The PDK used here is ASAP7 with modified .lib files: the timing, capacitance and power values were changed, while the .lef, .gds and wire RC files are unchanged. All results below are for the modified .lib, and differ from what the original PDK gives.

$ cat src/rtl/controle_jogo_pkg.sv
// Shared definitions for the battleship-style game controller:
// board geometry, state encoding and small helpers on the 35-cell map.
package controle_jogo_pkg;

  localparam int LINHAS  = 5;
  localparam int COLUNAS = 7;
  localparam int CELULAS = 35;

  typedef enum logic [1:0] {
    PREPARACAO = 2'd0,
    JOGANDO    = 2'd1,
    VITORIA    = 2'd2,
    DERROTA    = 2'd3
  } estado_t;

  // Number of targets (ones) in a candidate map.
  function automatic logic [5:0] contar_alvos(input logic [CELULAS-1:0] mapa);
    logic [5:0] soma;
    soma = '0;
    for (int i = 0; i < CELULAS; i++) begin
      soma = soma + {5'd0, mapa[i]};
    end
    return soma;
  endfunction

  // Flat bit index of cell (l,c): l*7 + c.
  function automatic logic [5:0] indice_celula(input logic [2:0] l, input logic [2:0] c);
    return 6'(l) * 6'(COLUNAS) + 6'(c);
  endfunction

endpackage

$ cat src/rtl/controle_jogo_detector_borda.sv
// Rising-edge detector for the raw confirm button level.
// The registered copy is cleared on reset, so a level already high when
// reset releases counts as an edge. An edge always needs one low sample
// before the next one, so edges can never appear in consecutive cycles.
module detector_borda (
  input  logic clock,
  input  logic reset,
  input  logic sinal,
  output logic borda
);

  logic sinal_q, sinal_d;

  // Next value of the registered copy is simply the current level.
  always_comb begin
    sinal_d = sinal;
  end

  // Registered copy of the button level.
  always_ff @(posedge clock) begin
    if (reset) sinal_q <= 1'b0;
    else       sinal_q <= sinal_d;
  end

  assign borda = sinal & ~sinal_q;

endmodule

$ cat src/rtl/controle_jogo.sv
// Game controller: loads a target map, judges shots and tracks hits/lives.
// Optional build macro TEMPO_JOGADA_EN adds a per-shot timeout that counts
// as a miss after TEMPO_LIMITE cycles without an accepted shot.
module controle_jogo
  import controle_jogo_pkg::*;
#(
  parameter int MAX_VIDAS    = 5,
  parameter int TEMPO_LIMITE = 50_000_000
) (
  input  logic                clock,
  input  logic                reset,
  input  logic                confirmar,
  input  logic [2:0]          linha,
  input  logic [2:0]          coluna,
  input  logic [CELULAS-1:0]  mapa_in,
  output logic                enable_sel,
  output logic                carregar,
  output logic                acerto,
  output logic                erro,
  output logic                repetido,
  output logic                invalido,
  output logic [1:0]          estado,
  output logic [5:0]          acertos,
  output logic [5:0]          total_alvos,
  output logic [3:0]          vidas
);

  if (MAX_VIDAS < 1 || MAX_VIDAS > 15 || TEMPO_LIMITE < 2) begin : g_param_invalido
    $error("controle_jogo: MAX_VIDAS must be 1..15 and TEMPO_LIMITE at least 2");
  end

  estado_t             estado_q, estado_d;
  logic [CELULAS-1:0]  mapa_q, mapa_d;
  logic [CELULAS-1:0]  mascara_q, mascara_d;
  logic [5:0]          acertos_q, acertos_d;
  logic [5:0]          total_q, total_d;
  logic [3:0]          vidas_q, vidas_d;
  logic                carregar_q, carregar_d;
  logic                acerto_q, acerto_d;
  logic                erro_q, erro_d;
  logic                repetido_q, repetido_d;
  logic                invalido_q, invalido_d;

  logic                borda;
  logic                coord_valida;
  logic [5:0]          indice;
  logic [CELULAS-1:0]  bit_tiro;
  logic                ja_atirado;
  logic                eh_alvo;
  logic [5:0]          alvos_mapa;
  logic                tempo_esgotado;

  detector_borda u_borda (
    .clock (clock),
    .reset (reset),
    .sinal (confirmar),
    .borda (borda)
  );

  // Decode the shot coordinates into a one-hot cell and look it up.
  always_comb begin
    coord_valida = (linha < 3'(LINHAS)) && (coluna < 3'(COLUNAS));
    indice       = indice_celula(linha, coluna);
    bit_tiro     = coord_valida ? (CELULAS'(1) << indice) : '0;
    ja_atirado   = |(mascara_q & bit_tiro);
    eh_alvo      = |(mapa_q & bit_tiro);
    alvos_mapa   = contar_alvos(mapa_in);
  end

`ifdef TEMPO_JOGADA_EN
  localparam int TEMPO_W = (TEMPO_LIMITE > 2) ? $clog2(TEMPO_LIMITE) : 1;
  localparam logic [TEMPO_W-1:0] TEMPO_FIM = TEMPO_W'(TEMPO_LIMITE - 1);

  logic [TEMPO_W-1:0] tempo_q, tempo_d;
  logic               tiro_aceito;

  // A valid coordinate in JOGANDO always yields acerto, erro or repetido;
  // an edge on the last cycle wins over the timeout.
  always_comb begin
    tiro_aceito    = borda && (estado_q == JOGANDO) && coord_valida;
    tempo_esgotado = (estado_q == JOGANDO) && (tempo_q == TEMPO_FIM) && !borda;
    tempo_d        = tempo_q + TEMPO_W'(1);
    if (estado_q != JOGANDO || tiro_aceito || tempo_q == TEMPO_FIM) begin
      tempo_d = '0;
    end
  end

  // Shot timer register.
  always_ff @(posedge clock) begin
    if (reset) tempo_q <= '0;
    else       tempo_q <= tempo_d;
  end
`else
  assign tempo_esgotado = 1'b0;
`endif

  // Next-state and counter logic; result pulses default low every cycle.
  always_comb begin
    estado_d   = estado_q;
    mapa_d     = mapa_q;
    mascara_d  = mascara_q;
    acertos_d  = acertos_q;
    total_d    = total_q;
    vidas_d    = vidas_q;
    carregar_d = 1'b0;
    acerto_d   = 1'b0;
    erro_d     = 1'b0;
    repetido_d = 1'b0;
    invalido_d = 1'b0;

    case (estado_q)
      PREPARACAO: begin
        if (borda) begin
          if (alvos_mapa == 6'd0) begin
            invalido_d = 1'b1;
          end else begin
            mapa_d     = mapa_in;
            carregar_d = 1'b1;
            total_d    = alvos_mapa;
            vidas_d    = 4'(MAX_VIDAS);
            acertos_d  = '0;
            mascara_d  = '0;
            estado_d   = JOGANDO;
          end
        end
      end

      JOGANDO: begin
        if (borda) begin
          if (!coord_valida) begin
            invalido_d = 1'b1;
          end else if (ja_atirado) begin
            repetido_d = 1'b1;
          end else begin
            mascara_d = mascara_q | bit_tiro;
            if (eh_alvo) begin
              acerto_d  = 1'b1;
              acertos_d = acertos_q + 6'd1;
              if (acertos_q + 6'd1 == total_q) estado_d = VITORIA;
            end else begin
              erro_d  = 1'b1;
              vidas_d = vidas_q - 4'd1;
              if (vidas_q == 4'd1) estado_d = DERROTA;
            end
          end
        end else if (tempo_esgotado) begin
          erro_d  = 1'b1;
          vidas_d = vidas_q - 4'd1;
          if (vidas_q == 4'd1) estado_d = DERROTA;
        end
      end

      // VITORIA / DERROTA: counters stay visible until the next commit.
      default: begin
        if (borda) estado_d = PREPARACAO;
      end
    endcase
  end

  // Game state, map, shot mask, counters and registered result pulses.
  always_ff @(posedge clock) begin
    if (reset) begin
      estado_q   <= PREPARACAO;
      mapa_q     <= '0;
      mascara_q  <= '0;
      acertos_q  <= '0;
      total_q    <= '0;
      vidas_q    <= 4'(MAX_VIDAS);
      carregar_q <= 1'b0;
      acerto_q   <= 1'b0;
      erro_q     <= 1'b0;
      repetido_q <= 1'b0;
      invalido_q <= 1'b0;
    end else begin
      estado_q   <= estado_d;
      mapa_q     <= mapa_d;
      mascara_q  <= mascara_d;
      acertos_q  <= acertos_d;
      total_q    <= total_d;
      vidas_q    <= vidas_d;
      carregar_q <= carregar_d;
      acerto_q   <= acerto_d;
      erro_q     <= erro_d;
      repetido_q <= repetido_d;
      invalido_q <= invalido_d;
    end
  end

  assign enable_sel  = (estado_q == PREPARACAO);
  assign carregar    = carregar_q;
  assign acerto      = acerto_q;
  assign erro        = erro_q;
  assign repetido    = repetido_q;
  assign invalido    = invalido_q;
  assign estado      = estado_q;
  assign acertos     = acertos_q;
  assign total_alvos = total_q;
  assign vidas       = vidas_q;

endmodule

$ cat config.mk
export PLATFORM = asap7
export DESIGN_NAME = controle_jogo
export DESIGN_NICKNAME = d
export VERILOG_FILES = /design/src/rtl/controle_jogo_pkg.sv /design/src/rtl/controle_jogo_detector_borda.sv /design/src/rtl/controle_jogo.sv
export SDC_FILE = /design/constraint.sdc
export NUM_CORES = 1
export LEC_CHECK = 0
export BUFFER_PORTS_ARGS = -buffer_cell BUFx2_ASAP7_75t_R
export CAP_MARGIN = 20
export CORE_ASPECT_RATIO = 2
export CORE_MARGIN = 0.5
export CORE_UTILIZATION = 50
export CORNER = TC
export DETAILED_ROUTE_END_ITERATION = 12
export GPL_ROUTABILITY_DRIVEN = 1
export PLACE_DENSITY_LB_ADDON = 0.1
export SYNTH_ARGS = -nofsm -noshare
export SYNTH_HDL_FRONTEND = slang
export SYNTH_HIERARCHICAL = 1
export SYNTH_MINIMUM_KEEP_SIZE = 0
export SYNTH_SLANG_ARGS = --single-unit
export TC_NLDM_LIB_FILES = /design/modified/asap7sc7p5t_AO_RVT_TT_nldm_211120.lib /design/modified/asap7sc7p5t_INVBUF_RVT_TT_nldm_220122.lib /design/modified/asap7sc7p5t_OA_RVT_TT_nldm_211120.lib /design/modified/asap7sc7p5t_SIMPLE_RVT_TT_nldm_211120.lib /design/modified/asap7sc7p5t_SEQ_RVT_TT_nldm_220123.lib
$ cat constraint.sdc
# times in ps, capacitances in fF
create_clock -name clock -period 1725 [get_ports clock]
set_clock_uncertainty 10 [all_clocks]
set_input_delay 86.25 -clock clock [delete_from_list [all_inputs] [get_ports clock]]
set_output_delay 86.25 -clock clock [all_outputs]
set_load 2 [all_outputs]
$ cat asap7_excerpts/config.mk
# From asap7/config.mk (excerpt)
# A value set with ?= is a default, which the design's own settings replace.
export DONT_USE_CELLS          = *x1p*_ASAP7* *xp*_ASAP7*
export DONT_USE_CELLS          += SDF* ICG*
export PLACE_DENSITY ?= 0.60
export MIN_ROUTING_LAYER       ?= M2
export MIN_CLK_ROUTING_LAYER   ?= M4
export MAX_ROUTING_LAYER       ?= M7
$ cat asap7_excerpts/tech.lef
# From asap7/lef/asap7_tech_1x_201209.lef (excerpt)
LAYER M2
  TYPE ROUTING ;
  DIRECTION HORIZONTAL ;
  WIDTH 0.018 ;
  PITCH 0.045 0.036 ;
END M2
LAYER M3
  TYPE ROUTING ;
  DIRECTION VERTICAL ;
  PITCH 0.036 ;
  WIDTH 0.018 ;
END M3
LAYER M4
  TYPE ROUTING ;
  DIRECTION HORIZONTAL ;
  PITCH 0.048 ;
  WIDTH 0.024 ;
END M4
LAYER M5
  TYPE ROUTING ;
  DIRECTION VERTICAL ;
  PITCH 0.048 ;
  WIDTH 0.024 ;
END M5
LAYER M6
  TYPE ROUTING ;
  DIRECTION HORIZONTAL ;
  PITCH 0.064 ;
  WIDTH 0.032 ;
END M6
LAYER M7
  TYPE ROUTING ;
  DIRECTION VERTICAL ;
  PITCH 0.064 ;
  WIDTH 0.032 ;
  TYPE ROUTING ;
  DIRECTION VERTICAL ;
END M7
# From asap7/lef/asap7sc7p5t_28_R_1x_220121a.lef (excerpt)
SITE asap7sc7p5t
  CLASS CORE ;
  SIZE 0.054 BY 0.270 ;
END asap7sc7p5t
$ cat asap7_excerpts/setRC.tcl
# From asap7/setRC.tcl (excerpt)
# kohm/um and fF/um, for estimates until the routed wires are extracted.
set_layer_rc -layer M2 -resistance 4.62311E-02 -capacitance 1.84542E-01
set_layer_rc -layer M3 -resistance 3.63251E-02 -capacitance 1.53955E-01
set_layer_rc -layer M4 -resistance 2.03083E-02 -capacitance 1.89434E-01
set_layer_rc -layer M5 -resistance 1.93005E-02 -capacitance 1.71593E-01
set_layer_rc -layer M6 -resistance 1.18619E-02 -capacitance 1.76146E-01
set_layer_rc -layer M7 -resistance 1.25311E-02 -capacitance 1.47030E-01
set_wire_rc -signal -resistance 3.23151E-02 -capacitance 1.73323E-01
set_wire_rc -clock -resistance 5.13971E-02 -capacitance 1.44549E-01
$ cat asap7_excerpts/modified/cells.lib
/* modified .lib (not the original values) */
/* An excerpt, not the whole library; the values are the modified ones that the flow read. Cells:
   for some kinds of gate, the type with the most instances after synthesis of the first run. Some
   cells of the worst setup path after synthesis of the first run are included. Some of that path's
   arcs have their delay table, with only the index points near the path's slews and loads. Of an
   arc's conditions, only those that set its delay on the path are kept. The other tables are
   samples, cut to their first index points. All files have the units and conditions of the first.
   Other cells, attributes and tables are omitted. */
/* /design/modified/asap7sc7p5t_AO_RVT_TT_nldm_211120.lib (modified) */
library (asap7sc7p5t_AO_RVT_TT_nldm_211120) {
  delay_model : table_lookup;
  capacitive_load_unit (1,ff);
  leakage_power_unit : "1pW";
  time_unit : "1ps";
  voltage_unit : "1V";
  nom_voltage : 0.7;
  lu_table_template (delay_template_7x7_x1) {
    variable_1 : input_net_transition;
    variable_2 : total_output_net_capacitance;
  }
  cell (AOI21x1_ASAP7_75t_R) {
    area : 0.11664;
    leakage_power () {
      value : 182.821;
    }
    pin (Y) {
      direction : output;
      function : "(!A1 * !B) + (!A2 * !B)";
      timing () {
        related_pin : "A1";
        timing_sense : negative_unate;
        timing_type : combinational;
        cell_rise (delay_template_7x7_x1) {
          index_1 ("5, 10");
          index_2 ("0.36, 0.72");
          values ( \
            "11.9248, 14.1549", \
            "13.745, 15.9539" \
          );
        }
      }
    }
    pin (A1) {
      direction : input;
      capacitance : 0.934517;
      rise_capacitance : 0.923017;
      fall_capacitance : 0.934517;
    }
    pin (A2) {
      direction : input;
      capacitance : 0.809163;
      rise_capacitance : 0.809163;
      fall_capacitance : 0.808471;
    }
    pin (B) {
      direction : input;
      capacitance : 0.952871;
      rise_capacitance : 0.952871;
      fall_capacitance : 0.951216;
    }
  }
}
/* /design/modified/asap7sc7p5t_INVBUF_RVT_TT_nldm_220122.lib (modified) */
library (asap7sc7p5t_INVBUF_RVT_TT_nldm_211120) {
  lu_table_template (delay_template_7x7_x1) {
    variable_1 : input_net_transition;
    variable_2 : total_output_net_capacitance;
  }
  cell (BUFx2_ASAP7_75t_R) {
    area : 0.0729;
    leakage_power () {
      value : 182.811;
    }
    pin (Y) {
      direction : output;
      function : "A";
      timing () {
        related_pin : "A";
        timing_sense : positive_unate;
        timing_type : combinational;
        cell_fall (delay_template_7x7_x1) {
          index_1 ("10, 20, 40, 80, 160");
          index_2 ("1.44, 2.88, 5.76, 11.52");
          values ( \
            "28.216, 32.5146, 39.8833, 53.4335", \
            "33.368, 37.5467, 44.8217, 58.5147", \
            "42.3798, 46.7902, 54.188, 67.7928", \
            "54.8108, 59.5626, 67.3411, 81.0928", \
            "72.0199, 77.2867, 85.6288, 99.7279" \
          );
        }
      }
    }
    pin (A) {
      direction : input;
      capacitance : 0.528936;
      rise_capacitance : 0.528936;
      fall_capacitance : 0.528888;
    }
  }
  cell (INVx1_ASAP7_75t_R) {
    area : 0.04374;
    leakage_power () {
      value : 145.803;
    }
    pin (Y) {
      direction : output;
      function : "!A";
      timing () {
        related_pin : "A";
        timing_sense : negative_unate;
        timing_type : combinational;
        cell_fall (delay_template_7x7_x1) {
          index_1 ("5, 10, 20, 40, 80");
          index_2 ("0.72, 1.44, 2.88");
          values ( \
            "7.74668, 10.8311, 16.8707", \
            "9.9498, 13.1059, 19.1395", \
            "13.0369, 17.2528, 23.7382", \
            "17.117, 22.9912, 31.7123", \
            "22.3912, 30.5961, 42.8236" \
          );
        }
      }
    }
    pin (A) {
      direction : input;
      capacitance : 0.489743;
      rise_capacitance : 0.489743;
      fall_capacitance : 0.489521;
    }
  }
}
/* /design/modified/asap7sc7p5t_OA_RVT_TT_nldm_211120.lib (modified) */
library (asap7sc7p5t_OA_RVT_TT_nldm_211120) {
  lu_table_template (delay_template_7x7_x1) {
    variable_1 : input_net_transition;
    variable_2 : total_output_net_capacitance;
  }
  cell (OA211x2_ASAP7_75t_R) {
    area : 0.11664;
    leakage_power () {
      value : 440.48;
    }
    pin (Y) {
      direction : output;
      function : "(A1 * B * C) + (A2 * B * C)";
      timing () {
        related_pin : "B";
        timing_sense : positive_unate;
        timing_type : combinational;
        when : "(A1 * !A2 * C)";
        cell_rise (delay_template_7x7_x1) {
          index_1 ("10, 20, 40");
          index_2 ("1.44, 2.88");
          values ( \
            "36.0443, 41.346", \
            "39.1058, 44.405", \
            "45.1523, 50.3538" \
          );
        }
      }
    }
    pin (A1) {
      direction : input;
      capacitance : 0.405116;
      rise_capacitance : 0.400992;
      fall_capacitance : 0.405116;
    }
    pin (A2) {
      direction : input;
      capacitance : 0.429034;
      rise_capacitance : 0.42882;
      fall_capacitance : 0.429034;
    }
    pin (B) {
      direction : input;
      capacitance : 0.326864;
      rise_capacitance : 0.326864;
      fall_capacitance : 0.321666;
    }
    pin (C) {
      direction : input;
      capacitance : 0.335697;
      rise_capacitance : 0.335697;
      fall_capacitance : 0.32856;
    }
  }
}
/* /design/modified/asap7sc7p5t_SIMPLE_RVT_TT_nldm_211120.lib (modified) */
library (asap7sc7p5t_SIMPLE_RVT_TT_nldm_211120) {
  lu_table_template (delay_template_7x7_x1) {
    variable_1 : input_net_transition;
    variable_2 : total_output_net_capacitance;
  }
  power_lut_template (power_template_7x7_x1) {
    variable_1 : input_transition_time;
    variable_2 : total_output_net_capacitance;
  }
  cell (AND2x2_ASAP7_75t_R) {
    area : 0.08748;
    pin (Y) {
      direction : output;
      function : "(A * B)";
      timing () {
        related_pin : "B";
        timing_sense : positive_unate;
        timing_type : combinational;
        cell_rise (delay_template_7x7_x1) {
          index_1 ("10, 20, 40");
          index_2 ("1.44, 2.88, 5.76");
          values ( \
            "31.1422, 36.4782, 45.7585", \
            "35.6533, 40.95, 50.2578", \
            "43.1947, 48.6208, 58.0358" \
          );
        }
      }
    }
    pin (A) {
      direction : input;
      capacitance : 0.546158;
      rise_capacitance : 0.546158;
      fall_capacitance : 0.531216;
    }
    pin (B) {
      direction : input;
      capacitance : 0.594744;
      rise_capacitance : 0.594408;
      fall_capacitance : 0.594744;
    }
  }
  cell (AND3x1_ASAP7_75t_R) {
    area : 0.08748;
    leakage_power () {
      value : 179.353;
    }
    pin (Y) {
      direction : output;
      function : "(A * B * C)";
    }
    pin (A) {
      direction : input;
      capacitance : 0.666423;
      rise_capacitance : 0.665685;
      fall_capacitance : 0.666423;
    }
    pin (B) {
      direction : input;
      capacitance : 0.624907;
      rise_capacitance : 0.624907;
      fall_capacitance : 0.611444;
    }
    pin (C) {
      direction : input;
      capacitance : 0.624088;
      rise_capacitance : 0.624088;
      fall_capacitance : 0.609383;
    }
  }
  cell (FAx1_ASAP7_75t_R) {
    area : 0.20412;
    leakage_power () {
      value : 568.667;
    }
    pin (CON) {
      direction : output;
      function : "(!A * !B) + (!A * !CI) + (!B * !CI)";
      timing () {
        related_pin : "CI";
        timing_sense : negative_unate;
        timing_type : combinational;
        when : "(A * !B)";
        cell_fall (delay_template_7x7_x1) {
          index_1 ("40, 80, 160");
          index_2 ("0.72, 1.44, 2.88");
          values ( \
            "40.0842, 48.6734, 62.5886", \
            "52.3596, 63.5474, 82.0879", \
            "67.7664, 83.1042, 107.561" \
          );
        }
      }
      internal_power () {
        related_pin : "CI";
        when : "(!A * B)";
        rise_power (power_template_7x7_x1) {
          index_1 ("5, 10, 20");
          index_2 ("0.72, 1.44, 2.88");
          values ( \
            "0.139035, 0.139575, 0.140086", \
            "0.138052, 0.138527, 0.139156", \
            "0.135051, 0.136492, 0.137384" \
          );
        }
      }
    }
    pin (SN) {
      direction : output;
      function : "(A * B * !CI) + (A * !B * CI) + (!A * B * CI) + (!A * !B * !CI)";
    }
    pin (A) {
      direction : input;
      capacitance : 2.13754;
      rise_capacitance : 2.13325;
      fall_capacitance : 2.13754;
    }
    pin (B) {
      direction : input;
      capacitance : 2.33615;
      rise_capacitance : 2.33516;
      fall_capacitance : 2.33615;
    }
    pin (CI) {
      direction : input;
      capacitance : 1.74852;
      rise_capacitance : 1.74599;
      fall_capacitance : 1.74852;
    }
  }
  cell (NAND2x1_ASAP7_75t_R) {
    area : 0.08748;
    leakage_power () {
      value : 252.722;
    }
    pin (Y) {
      direction : output;
      function : "(!A) + (!B)";
      timing () {
        related_pin : "B";
        timing_sense : negative_unate;
        timing_type : combinational;
        cell_rise (delay_template_7x7_x1) {
          index_1 ("20, 40, 80");
          index_2 ("0.72, 1.44");
          values ( \
            "13.4415, 16.9477", \
            "17.9537, 22.7374", \
            "24.3942, 31.0035" \
          );
        }
      }
    }
    pin (A) {
      direction : input;
      capacitance : 1.11891;
      rise_capacitance : 1.11891;
      fall_capacitance : 1.07799;
    }
    pin (B) {
      direction : input;
      capacitance : 1.11907;
      rise_capacitance : 1.11739;
      fall_capacitance : 1.11907;
    }
  }
  cell (NOR2x1_ASAP7_75t_R) {
    area : 0.08748;
    leakage_power () {
      value : 205.978;
    }
    pin (Y) {
      direction : output;
      function : "(!A * !B)";
      timing () {
        related_pin : "A";
        timing_sense : negative_unate;
        timing_type : combinational;
        cell_rise (delay_template_7x7_x1) {
          index_1 ("5, 10");
          index_2 ("0.72, 1.44, 2.88");
          values ( \
            "8.9263, 11.6247, 16.9406", \
            "10.3724, 13.0921, 18.4357" \
          );
        }
      }
    }
    pin (A) {
      direction : input;
      capacitance : 0.791074;
      rise_capacitance : 0.761357;
      fall_capacitance : 0.791074;
    }
    pin (B) {
      direction : input;
      capacitance : 0.803572;
      rise_capacitance : 0.803572;
      fall_capacitance : 0.801621;
    }
  }
  cell (OR3x1_ASAP7_75t_R) {
    area : 0.08748;
    leakage_power () {
      value : 233.136;
    }
    pin (Y) {
      direction : output;
      function : "(A) + (B) + (C)";
      timing () {
        related_pin : "C";
        timing_sense : positive_unate;
        timing_type : combinational;
        cell_fall (delay_template_7x7_x1) {
          index_1 ("10, 20");
          index_2 ("0.72, 1.44");
          values ( \
            "32.2721, 36.2646", \
            "34.5904, 38.5773" \
          );
        }
      }
      internal_power () {
        related_pin : "C";
        rise_power (power_template_7x7_x1) {
          index_1 ("5, 10, 20");
          index_2 ("0.72, 1.44");
          values ( \
            "0.0946664, 0.0986272", \
            "0.0911761, 0.0950632", \
            "0.0875431, 0.0905826" \
          );
        }
      }
    }
    pin (A) {
      direction : input;
      capacitance : 0.591509;
      rise_capacitance : 0.591509;
      fall_capacitance : 0.589412;
    }
    pin (B) {
      direction : input;
      capacitance : 0.553062;
      rise_capacitance : 0.541743;
      fall_capacitance : 0.553062;
    }
    pin (C) {
      direction : input;
      capacitance : 0.553348;
      rise_capacitance : 0.540973;
      fall_capacitance : 0.553348;
    }
  }
  cell (XNOR2x2_ASAP7_75t_R) {
    area : 0.16038;
    leakage_power () {
      value : 373.728;
    }
    pin (Y) {
      direction : output;
      function : "(A * B) + (!A * !B)";
      timing () {
        related_pin : "A";
        timing_sense : positive_unate;
        timing_type : combinational;
        when : "B";
        cell_rise (delay_template_7x7_x1) {
          index_1 ("5, 10, 20");
          index_2 ("1.44, 2.88, 5.76");
          values ( \
            "20.78, 24.287, 30.3094", \
            "21.8756, 25.3821, 31.4058", \
            "24.009, 27.5038, 33.5051" \
          );
        }
      }
    }
    pin (A) {
      direction : input;
      capacitance : 0.768397;
      rise_capacitance : 0.76503;
      fall_capacitance : 0.768397;
    }
    pin (B) {
      direction : input;
      capacitance : 0.742875;
      rise_capacitance : 0.742875;
      fall_capacitance : 0.660258;
    }
  }
}
/* /design/modified/asap7sc7p5t_SEQ_RVT_TT_nldm_220123.lib (modified) */
library (asap7sc7p5t_SEQ_RVT_TT_nldm_220123) {
  lu_table_template (delay_template_7x7) {
    variable_1 : input_net_transition;
    variable_2 : total_output_net_capacitance;
  }
  power_lut_template (passive_power_template_7x1) {
    variable_1 : input_transition_time;
  }
  cell (DFFHQNx1_ASAP7_75t_R) {
    area : 0.2916;
    leakage_power () {
      value : 418.121;
    }
    pin (QN) {
      direction : output;
      function : "IQN";
      timing () {
        related_pin : "CLK";
        timing_sense : non_unate;
        timing_type : rising_edge;
        cell_rise (delay_template_7x7) {
          index_1 ("5, 10, 20");
          index_2 ("0.72, 1.44, 2.88");
          values ( \
            "45.0102, 49.6882, 57.3071", \
            "46.6668, 51.3501, 58.9707", \
            "49.7948, 54.4794, 62.0991" \
          );
        }
      }
    }
    pin (CLK) {
      direction : input;
      capacitance : 0.526957;
      rise_capacitance : 0.526658;
      fall_capacitance : 0.526957;
      internal_power () {
        when : "(!D * !QN)";
        fall_power (passive_power_template_7x1) {
          index_1 ("5, 10");
          values ( \
            "0.504977, 0.501956" \
          );
        }
      }
    }
    pin (D) {
      direction : input;
      capacitance : 0.620292;
      rise_capacitance : 0.620292;
      fall_capacitance : 0.616834;
    }
    ff (IQN,IQNN) {
      clocked_on : "CLK";
      next_state : "!D";
    }
  }
}
Results with the modified .lib:
The excerpt's cells in the synthesized netlist of the first run

Cells by type:

| cell type                     | count | area (µm²) |
|---|---|---|
| INVx1                         | 95    | 4.155 |
| DFFHQNx1                      | 94    | 27.410 |
| OR3x1                         | 74    | 6.474 |
| BUFx2                         | 73    | 5.322 |
| NAND2x1                       | 48    | 4.199 |
| AOI21x1                       | 45    | 5.249 |
| OA211x2                       | 45    | 5.249 |
| FAx1                          | 29    | 5.919 |
| AND3x1                        | 19    | 1.662 |
| XNOR2x2                       | 16    | 2.566 |
| AND2x2                        | 14    | 1.225 |
| NOR2x1                        | 14    | 1.225 |
| types not in the excerpt (29) | 160   | 17.656 |
| total                         | 726   | 88.311 |

Slew, load and delay along the worst setup path after synthesis of the first run

OpenSTA, ideal clock, no wires.

Path kind: input -> register
Arrival at the input port: 86.2 ps

Arc by arc:

| cell type         | arc       | edge in and out | slew at the input (ps) | load capacitance (fF) | cell delay (ps) |
|---|---|---|---|---|---|
| INVx1             | A to Y    | rise to fall    | 0.0                    | 2.34                  | 12.3 |
| FAx1              | B to CON  | fall to rise    | 21.8                   | 2.66                  | 67.7 |
| FAx1              | CON to SN | rise to fall    | 107.2                  | 0.49                  | 39.0 |
| INVx1             | A to Y    | fall to rise    | 52.2                   | 2.34                  | 36.4 |
| FAx1              | B to CON  | rise to fall    | 42.7                   | 3.25                  | 69.9 |
| FAx1              | CON to SN | fall to rise    | 114.2                  | 0.49                  | 48.9 |
| INVx1             | A to Y    | rise to fall    | 69.6                   | 2.34                  | 35.7 |
| FAx1              | B to CON  | fall to rise    | 40.2                   | 2.34                  | 73.1 |
| FAx1              | CON to SN | rise to fall    | 127.2                  | 0.49                  | 41.5 |
| INVx1             | A to Y    | fall to rise    | 64.5                   | 1.75                  | 35.1 |
| FAx1              | CI to CON | rise to fall    | 40.7                   | 2.34                  | 57.7 |
| FAx1              | CON to SN | fall to rise    | 75.4                   | 0.49                  | 41.8 |
| [... 12 more ...] | -         | -               | -                      | -                     | - |
| MAJx2             | C to Y    | fall to fall    | 23.0                   | 1.70                  | 54.2 |
| INVx1             | A to Y    | fall to rise    | 24.2                   | 0.54                  | 14.8 |
| OR3x1             | B to Y    | rise to rise    | 15.9                   | 1.08                  | 21.0 |
| AND2x2            | B to Y    | rise to rise    | 14.4                   | 0.49                  | 29.6 |
| INVx1             | A to Y    | rise to fall    | 12.4                   | 0.88                  | 11.5 |
| OR3x1             | C to Y    | fall to fall    | 12.1                   | 0.53                  | 31.7 |
| BUFx2             | A to Y    | fall to fall    | 12.9                   | 2.06                  | 31.6 |
| BUFx2             | A to Y    | fall to fall    | 16.4                   | 7.65                  | 47.5 |
| BUFx2             | A to Y    | fall to fall    | 41.8                   | 11.19                 | 67.6 |
| NAND2x1           | B to Y    | fall to rise    | 58.5                   | 0.33                  | 17.9 |
| OA211x2           | B to Y    | rise to rise    | 19.0                   | 0.53                  | 35.4 |
| BUFx2             | A to Y    | rise to rise    | 15.9                   | 0.62                  | 26.6 |

Arrival: 1522.9 ps
Data required time: 1695.7 ps
Path slack: 172.8 ps

Results with the modified .lib:
==> results.sh, run 1 <==
export IMPL_die_area_um2=206
export IMPL_worst_setup_path_type="input port to register"
export IMPL_hp_class="input port to register"
export IMPL_cts_buffer_depth=2
export IMPL_antenna_left=0
export IMPL_ys_warn_count=33
export IMPL_grt_overflow_total=0
export IMPL_cp_arrival_ps=1613
export IMPL_nets=799
export IMPL_slowest_stage="FAx1"
export IMPL_pre_cts_slack_ps=80.8
export IMPL_drt_pass1_iter_count=4
export IMPL_worst_r2r_endpoint="acertos[3]"
export IMPL_power_density_nw_per_um2=3140
export IMPL_wl_per_cell_um=2.15
export IMPL_ff2ff_path_depth=9
export IMPL_finalSetupViolations=0
export IMPL_nFillCells=948
export IMPL_diodes=0
export IMPL_rsz0062_at_grt="false"
export IMPL_min_path_cells=2
export IMPL_clk_pin_slew_ps=44
export IMPL_cts_tree="done"
export IMPL_worstPathMaxFanout=47
export IMPL_cts_buffers=9
export IMPL_crit_family="adder cells"
export IMPL_ys_types=41
export IMPL_hold_path_end="u_borda/sinal_q"
export IMPL_wl_m4_um=89
export IMPL_cts_setup_buffers=0
export IMPL_synthArstFlopShare=0
export IMPL_drt_total_wl_um=1870
export IMPL_vias_per_cell=7.02
export IMPL_htree_levels=3
export IMPL_start_util=0.507
export IMPL_wl_m2_um=634
export IMPL_slew_viol_final=0
export IMPL_area_delta_synth_final_pct=5.40
export IMPL_cp_required_ps=1795
export IMPL_grt_pass1_wl_um=2900
export IMPL_dr_max_layer_used="M5"
export IMPL_hold_viol_final=0
export IMPL_cp_num_buf_inv=14
export IMPL_slew_headroom=0.278
export IMPL_synth_seq_area_share=0.310
export IMPL_synthesis_area_um2=88.3
export IMPL_startpoint_type="input port"
export IMPL_fin_tns_setup_ps=0
export IMPL_setup_ws_ps=182
export IMPL_finalWeightedCongestion=0.552
export IMPL_postSynthCellCount=726
export IMPL_dieWidth_um=10.4
export IMPL_irDropWorstVdd_mv=1.63
export IMPL_power_leakage_nw=153
export IMPL_regToRegSetupSlack_ps=1201
export IMPL_maxCapViolCount=0
export IMPL_max_freq_ghz=0.648
export IMPL_grtUsageTotal=0.112
export IMPL_critPathCaptureType="register"
export IMPL_syn_nets=799
export IMPL_rows=69
export IMPL_clock_latency_ps=99
export IMPL_drtIter0Drc=130
export IMPL_io_buffers=67
export IMPL_drive_gt1_frac=0.321
export IMPL_vias=6104
export IMPL_ys_ff_latch=94
export IMPL_core_area_um2=174
export IMPL_num_io_pins=68
export IMPL_route_m3_wl_um=1080
export IMPL_slowest_delay_ps=133
export IMPL_clockRootBuffer="BUFx4"
export IMPL_grt_pass1_vias=5860
export IMPL_r2r_start="mascara_q[5]"
export IMPL_final_min_clock_period_ps=1543
export IMPL_dp_hpwl_um=1430
export IMPL_status="complete, no violations"
export IMPL_cpMostUsedCell="INVx1"
export IMPL_syn_avg_cell_area_um2=0.122
export IMPL_hold_buffers=0
export IMPL_synth_ff_type="DFFHQNx1"
export IMPL_drc=0
export IMPL_min_from="confirmar"
export IMPL_grt_max_degree=48
export IMPL_tightest_slew_ps=231
export IMPL_fin_crit_sh=0.895
export IMPL_die_h_um=19.8
export IMPL_cts_sinks=94
export IMPL_postCtsResizedCells=0
## per-stage QoR
stage	cell area [um2]	power (mW)	utilization	instances	hold WS [ps]
2_1_floorplan	88.3	0.247	-	726	44.1
3_3_place_gp	91.2	0.256	0.524	853	45.6
3_5_place_dp	91.2	0.259	0.524	853	46.2
4_1_cts	93.1	0.292	0.535	869	8.58
5_1_grt	93.1	0.303	0.535	869	5.71
6_report	93.1	0.292	0.535	869	12.1
## per-layer routing
layer,vias to the layer above,track usage
M1,2348,-
M7,-,0
M4,50,0.0152
M3,270,0.264
M2,3436,0.218
M5,0,0.0406
M6,0,0
## how the worst max path moves through the flow
stage | start | to | slack (ps) | cells after the start
2_1_floorplan | mapa_in[7] | total_alvos[1] | 173 | 30
3_3_place_gp | mapa_in[25] | mapa_q[14] | 103 | 29
3_5_place_dp | mapa_in[25] | total_alvos[2] | 81 | 29
4_1_cts | mapa_in[25] | total_alvos[5] | 177 | 29
5_1_grt | mapa_in[7] | total_alvos[5] | 113 | 29
6_report | mapa_in[7] | total_alvos[5] | 182 | 29
## registers in the layout, summed over array words and instances, names as in the netlist
register	flops
estado	2
carregar	1
u_borda/sinal_q	1
mapa_q	35
acerto	1
vidas	4
invalido	1
total_alvos	6
erro	1
acertos	6
repetido	1
mascara_q	35
## layout make-up
type / count / area, um2 / area share
Inverter: 99 / 4.39 / 0.0471
Multi-Input combinational cell: 448 / 49.8 / 0.535
Sequential cell: 94 / 27.4 / 0.294
Clock buffer: 9 / 0.919 / 0.00987
Clock inverter: 7 / 0.933 / 0.0100
Timing Repair Buffer: 74 / 5.61 / 0.0603
Tap cell: 138 / 4.02 / 0.0432
## layout by cell type, fill, tap and decap left out, types with 3 or more instances in the layout
cell,n
AND2x2,14
AND3x1,19
AND4x1,11
AND5x1,6
AO21x1,26
AOI21x1,45
BUFx2,67
BUFx3,5
BUFx4,9
DFFHQNx1,94
FAx1,29
INVx1,95
INVx2,4
MAJx2,5
NAND2x1,48
NOR2x1,14
OA211x2,45
OA21x2,16
OA222x2,3
OA22x2,7
OAI21x1,11
OR2x2,22
OR3x1,74
OR4x1,10
OR5x1,7
XNOR2x2,16
XOR2x2,5
## power by group
group | switching (mW) | total [mW] | internal, mW
Sequential | 0.0118 | 0.0901 | 0.0782
Clock | 0.0260 | 0.0355 | 0.00947
Combinational | 0.102 | 0.166 | 0.0640
Total | 0.140 | 0.292 | 0.152
## kinds of logic after synthesis
logic type | share of synthesized area
AO/OA/AOI/OAI | 0.203
XOR/XNOR | 0.0421
adder cells (fa/ha/maj) | 0.0745
buffers and inverters | 0.126
flip-flops | 0.310
AND/OR/NAND/NOR | 0.245
## Yosys cell counts, types with 2 or more instances
cell	n	share of area
AND2x2	14	0.014
AND2x4	2	0.0033
AND3x1	19	0.019
AND4x1	11	0.013
AND4x2	2	0.0026
AND5x1	6	0.0079
AO21x1	26	0.026
AOI21x1	45	0.059
BUFx2	73	0.060
BUFx3	8	0.0079
BUFx6f	3	0.0050
DFFHQNx1	94	0.31
FAx1	29	0.067
INVx1	95	0.047
INVx2	4	0.0026
MAJx2	5	0.0074
NAND2x1	48	0.048
NOR2x1	14	0.014
OA211x2	45	0.059
OA21x2	16	0.018
OA222x2	3	0.0059
OA22x2	7	0.012
OAI21x1	11	0.015
OR2x2	22	0.022
OR3x1	74	0.073
OR4x1	10	0.012
OR5x1	7	0.0092
XNOR2x2	16	0.029
XOR2x2	5	0.0091
Power figures use the tool's default switching activity.
==> inputs of run 2 (changes only) <==
Settings changed: GPL_ROUTABILITY_DRIVEN 1 to 0, SLEW_MARGIN set to 20.
Clock period 1725 ps to 1890 ps, I/O delays scaled along.
Results with the modified .lib:
==> run 2 against run 1 <==
First-iteration DRC count decreased by 25%. Critical path depth unchanged. Combinational power is 11% lower. Global-route usage grew 0.059 points. Utilization shrank 0.18 points. Register-to-register slack better by 170 ps. Hold slack better by 7.2 ps. Final cell count down 0.35%. Worst setup slack improved by 72 ps. Non-clock buffer count shrank 3. Via count grew 0.57%.
==> results.sh, run 2 (synthesized netlist as in run 1, its figures left out) <==
export IMPL_status="complete, no violations"
export IMPL_slew_headroom=0.345
export IMPL_drc=0
export IMPL_grt_use_m3=0.262
export IMPL_core_area_um2=174
export IMPL_final_common_cell="INVx1"
export IMPL_area_delta_synth_final_pct=5.05
export IMPL_grtUsagem2=0.217
export IMPL_max_freq_ghz=0.611
export IMPL_reg_top3="mapa_q x35, mascara_q x35"
export IMPL_setup_ws_ps=254
export IMPL_diodes=0
export IMPL_maxCapViolCount=0
export IMPL_pre_cts_slack_ps=170
export IMPL_htree_levels=3
export IMPL_busiest_layer="M3"
export IMPL_final_min_clock_period_ps=1636
export IMPL_io_buffers=67
export IMPL_power_leakage_nw=152
export IMPL_crit_family="adder cells"
export IMPL_critPathCaptureType="register"
export IMPL_slowest_stage="FAx1"
export IMPL_cts_buffers=9
export IMPL_slew_viol_final=0
export IMPL_postCtsResizedCells=0
export IMPL_worst_setup_path_type="input port to register"
export IMPL_clockRootBuffer="BUFx4"
export IMPL_r2r_start="mascara_q[5]"
export IMPL_cp_num_cells=29
export IMPL_tightest_slew_ps=210
export IMPL_drt_pass1_iter_count=4
export IMPL_rsz0062_at_grt="false"
export IMPL_cp_endpoint="mascara_q[2]"
export IMPL_whs_ps=19.3
export IMPL_hp_class="input port to register"
export IMPL_grt_pass1_wl_um=2910
export IMPL_worst_r2r_endpoint="acertos[3]"
export IMPL_crit_start="mapa_in[7]"
export IMPL_rows=69
export IMPL_vias=6139
export IMPL_vias_per_cell=7.09
export IMPL_nFillCells=940
export IMPL_cts_buffer_depth=2
export IMPL_start_util=0.507
export IMPL_clock_latency_ps=100
export IMPL_cts_tree="done"
export IMPL_clk_pin_slew_ps=44
export IMPL_cts_setup_buffers=0
export IMPL_worstPathMaxFanout=84
export IMPL_final_cell_mix="INVx1, DFFHQNx1, OR3x1, BUFx2, NAND2x1"
export IMPL_hold_buffers=0
export IMPL_dieWidth_um=10.4
export IMPL_fin_tns_setup_ps=0
export IMPL_drtIter0Drc=97
export IMPL_irDropWorstVdd_mv=1.24
export IMPL_fin_crit_sh=0.866
export IMPL_ff2ff_path_depth=9
export IMPL_grtUsageTotal=0.113
export IMPL_cpMostUsedCell="INVx1"
export IMPL_grt_max_degree=85
export IMPL_hold_viol_final=0
export IMPL_cp_arrival_ps=1713
export IMPL_grt_pass1_vias=5970
export IMPL_drt_total_wl_um=1860
export IMPL_min_from="confirmar"
export IMPL_use_m4=0.0209
export IMPL_die_h_um=19.8
export IMPL_die_area_um2=206
export IMPL_dp_hpwl_um=1420
export IMPL_num_io_pins=68
export IMPL_wl_per_cell_um=2.15
export IMPL_grt_overflow_total=0
export IMPL_power_density_nw_per_um2=2820
export IMPL_drive_gt1_frac=0.319
export IMPL_cp_num_buf_inv=14
export IMPL_antenna_left=0
export IMPL_regToRegSetupSlack_ps=1374
export IMPL_cp_required_ps=1967
export IMPL_startpoint_type="input port"
export IMPL_nets=796
export IMPL_finalSetupViolations=0
export IMPL_slowest_delay_ps=128
export IMPL_cts_sinks=94
run 2: how the worst min path moves through the flow:
stage	end	slack [ps]	depth (start not counted)
floorplan	mascara_q[20]	44	1
global placement	mascara_q[20]	46	1
detailed placement	mascara_q[12]	47	1
CTS	u_borda/sinal_q	17	2
global route	u_borda/sinal_q	13	2
finish	u_borda/sinal_q	19	2
run 2: layer usage:
layer / up-vias / wire length, um
M1: 2343 / -
M2: 3432 / 620
M3: 312 / 1060
M4: 52 / 100
M5: 0 / 80
M6: 0 / 0
M7: - / 0
run 2: final cells by class:
| class | count | area (um2) | area share |
|---|---|---|---|
| multi-input combinational | 448 | 49.8 | 0.537 |
| sequential | 94 | 27.4 | 0.295 |
| timing repair buffer | 71 | 5.29 | 0.0570 |
| inverter | 99 | 4.39 | 0.0473 |
| tap | 138 | 4.02 | 0.0434 |
| clock inverter | 7 | 0.948 | 0.0102 |
| clock buffer | 9 | 0.919 | 0.00990 |
run 2: through the flow:
stage               instance area, um2  utilization  instances  total power [mW]
finish                            92.8        0.533        866             0.262
global route                      92.8        0.533        866             0.273
CTS                               92.8        0.533        866             0.263
detailed placement                90.9        0.522        850             0.232
global placement                  90.9        0.522        850             0.230
floorplan                         88.3            -        726             0.225
run 2: where the power goes:
group | total [mW] | internal [mW] | switching (mW)
logic | 0.148 | 0.0566 | 0.0909
clock network | 0.0322 | 0.00855 | 0.0236
registers | 0.0822 | 0.0713 | 0.0108
total | 0.262 | 0.137 | 0.125
==> inputs of run 3 (changes only) <==
Settings changed: ABC_AREA set to 1.
Results with the modified .lib:
==> run 3 against run 2 <==
Non-clock buffer count up 6. Flip-flop and latch count unchanged. Clock power up 4%.
==> results.sh, run 3 <==
export IMPL_status="complete, no violations"
export IMPL_min_from="confirmar"
export IMPL_worstPathMaxFanout=30
export IMPL_yosysTopAreaCell="DFFHQNx1"
export IMPL_vias=6504
export IMPL_worst_setup_path_type="input port to register"
export IMPL_finalSetupViolations=0
export IMPL_core_area_um2=211
export IMPL_synthesis_area_um2=107
export IMPL_dpl_cell_area_um2=114
export IMPL_hold_viol_final=0
export IMPL_wl_per_cell_um=1.77
export IMPL_reg_top3="mapa_q x35, mascara_q x35"
export IMPL_slowest_delay_ps=150
export IMPL_grt_max_degree=39
export IMPL_clk_pin_slew_ps=44
export IMPL_cts_buffer_depth=2
export IMPL_crit_family="adder cells"
export IMPL_synthArstFlopShare=0
export IMPL_max_freq_ghz=0.684
export IMPL_drc=0
export IMPL_nets=1014
export IMPL_cts_tree="done"
export IMPL_power_density_nw_per_um2=2780
export IMPL_crit_start="mapa_in[13]"
export IMPL_clockPowerShare=0.104
export IMPL_postSynthCellCount=885
export IMPL_diodes=0
export IMPL_nFillCells=1201
export IMPL_slowest_stage="FAx1"
export IMPL_cpMostUsedCell="FAx1"
export IMPL_area_delta_synth_final_pct=8.92
export IMPL_grt_pass1_wl_um=3150
export IMPL_hp_class="input port to register"
export IMPL_yosys_top_cells_count="NOR2x1, INVx1, NOR3x1, DFFHQNx1, NAND2x1"
export IMPL_synth_ff_type="DFFHQNx1"
export IMPL_syn_avg_cell_area_um2=0.120
export IMPL_clock_latency_ps=102
export IMPL_clockRootBuffer="BUFx4"
export IMPL_fin_tns_setup_ps=0
export IMPL_dp_hpwl_um=1530
export IMPL_cp_num_buf_inv=9
export IMPL_maxCapViolCount=0
export IMPL_final_cell_area_um2=116
export IMPL_comb_power_share=0.629
export IMPL_grtUsageTotal=0.104
export IMPL_ys_ff_latch=94
export IMPL_slew_viol_final=0
export IMPL_cts_sinks=94
export IMPL_io_buffers=67
export IMPL_drive_gt1_frac=0.227
export IMPL_tightest_slew_ps=209
export IMPL_syn_nets=958
export IMPL_antenna_left=0
export IMPL_ys_warn_count=33
export IMPL_grt_pass1_vias=6400
export IMPL_power_leakage_nw=187
export IMPL_drt_total_wl_um=1940
export IMPL_startpoint_type="input port"
export IMPL_rows=76
export IMPL_netlist_area_leader_share=0.257
export IMPL_die_h_um=21.6
export IMPL_irDropWorstVdd_mv=1.58
export IMPL_grt_overflow_total=0
export IMPL_p_int_mw=0.156
export IMPL_whs_ps=30.4
export IMPL_num_io_pins=68
export IMPL_vias_per_cell=5.92
export IMPL_ys_types=31
export IMPL_final_min_clock_period_ps=1461
export IMPL_power_switching_mw=0.166
export IMPL_rsz0062_at_grt="false"
export IMPL_p_seq_frac=0.267
export IMPL_multi_input_area_um2=68.3
export IMPL_htree_levels=3
export IMPL_cts_buffers=9
export IMPL_ff_latch_area_um2=27.4
export IMPL_die_area_um2=245
export IMPL_drtIter0Drc=94
export IMPL_critPathCaptureType="register"
export IMPL_switching_share=0.515
export IMPL_postCtsResizedCells=0
export IMPL_final_cell_mix="NOR2x1, INVx1, NOR3x1, DFFHQNx1, NAND2x1"
export IMPL_synth_seq_area_share=0.257
export IMPL_cp_required_ps=1962
export IMPL_drt_pass1_iter_count=3
export IMPL_r2r_start="mascara_q[7]"
export IMPL_dieWidth_um=11.3
export IMPL_start_util=0.506
export IMPL_fin_crit_sh=0.773
export IMPL_slew_headroom=0.348
export IMPL_yosysMostFrequentCell="NOR2x1"
export IMPL_synth_area_leaders="DFFHQNx1, NOR2x1, NOR3x1, INVx1, NAND2x1"
export IMPL_cp_arrival_ps=1533
export IMPL_final_common_cell="NOR2x1"
[run 3: changes by cell type in the layout (fill, tap and decap cells not counted), moves of 19 or more]
cell     before  now
NOR2x1       14  203
AO21x1       26    7
NOR3x1        1   96
NAND2x1      48   73
INVx1        95  160
OA21x2       16   45
OR3x1        74    7
OA211x2      45    2
[run 3: kinds of logic (layout without fill, tap and decap cells)]
kind of cell / Yosys count / in the layout / share of synthesized area
xor+xnor: 31 / 31 / 0.0467
flops: 94 / 94 / 0.257
compound gates: 101 / 101 / 0.103
buf+inv: 204 / 265 / 0.102
fa+ha+maj: 29 / 29 / 0.0556
simple gates: 426 / 426 / 0.436
[run 3: worst register-to-register path, stage by stage (launching register included)]
cell and delay, ps:
DFFHQNx1 54, INVx1 22, NAND3x1 15, NAND2x1 17
NOR2x1 14, NAND2x1 13, NOR3x1 15, NAND2x1 26
NOR3x1 20, OAI21x1 42, BUFx6f 66, NOR3x1 62
NOR2x1 16, NOR2x1 11
[run 3: routing by layer]
metal	part of all wire	global-route usage	routed length [um]
M2	0.40	0.241	785
M3	0.53	0.219	1020
M4	0.048	0.0193	94
M5	0.021	0.0279	41
M6	0	0	0
M7	0	0	0
[run 3: what timing repair did]
action,4_1_cts,5_1_grt
hold endpoints to repair,0,1
hold buffers,0,1
setup buffers,0,0
[run 3: final timing paths]
| check | slack [ps] | depth (start not counted) | to |
|---|---|---|---|
| worst min register to register | 55 | 3 | mascara_q[33] |
| worst max register to register | 1482 | 13 | mascara_q[11] |
| worst max-delay path | 429 | 25 | mapa_q[21] |
| worst min-delay path | 30 | 4 | u_borda/sinal_q |
[run 3: power by group through the flow]
stage | clock network [mW] | logic (mW) | registers (mW)
6_report | 0.0336 | 0.203 | 0.0860
5_1_grt | 0.0361 | 0.215 | 0.0870
4_1_cts | 0.0342 | 0.205 | 0.0861
3_5_place_dp | 0 | 0.204 | 0.0888
3_3_place_gp | 0 | 0.201 | 0.0889
2_1_floorplan | 0 | 0.184 | 0.0872
[run 3: final cells by class]
cell class | count | share of cell area
Sequential cell | 94 | 0.236
Inverter | 172 | 0.0672
Clock buffer | 10 | 0.00892
Tap cell | 152 | 0.0382
Clock inverter | 6 | 0.00942
Multi-Input combinational cell | 587 | 0.589
Timing Repair Buffer | 77 | 0.0515
[run 3: per-stage QoR]
| stage | std cells | setup WS [ps] | power (mW) | util |
|---|---|---|---|---|
| 5_1_grt | 1098 | 355 | 0.338 | 0.551 |
| 3_5_place_dp | 1081 | 317 | 0.293 | 0.541 |
| 3_3_place_gp | 1079 | 311 | 0.290 | 0.539 |
| 6_report | 1098 | 429 | 0.323 | 0.551 |
| 4_1_cts | 1097 | 420 | 0.325 | 0.551 |
| 2_1_floorplan | 885 | 506 | 0.271 | - |
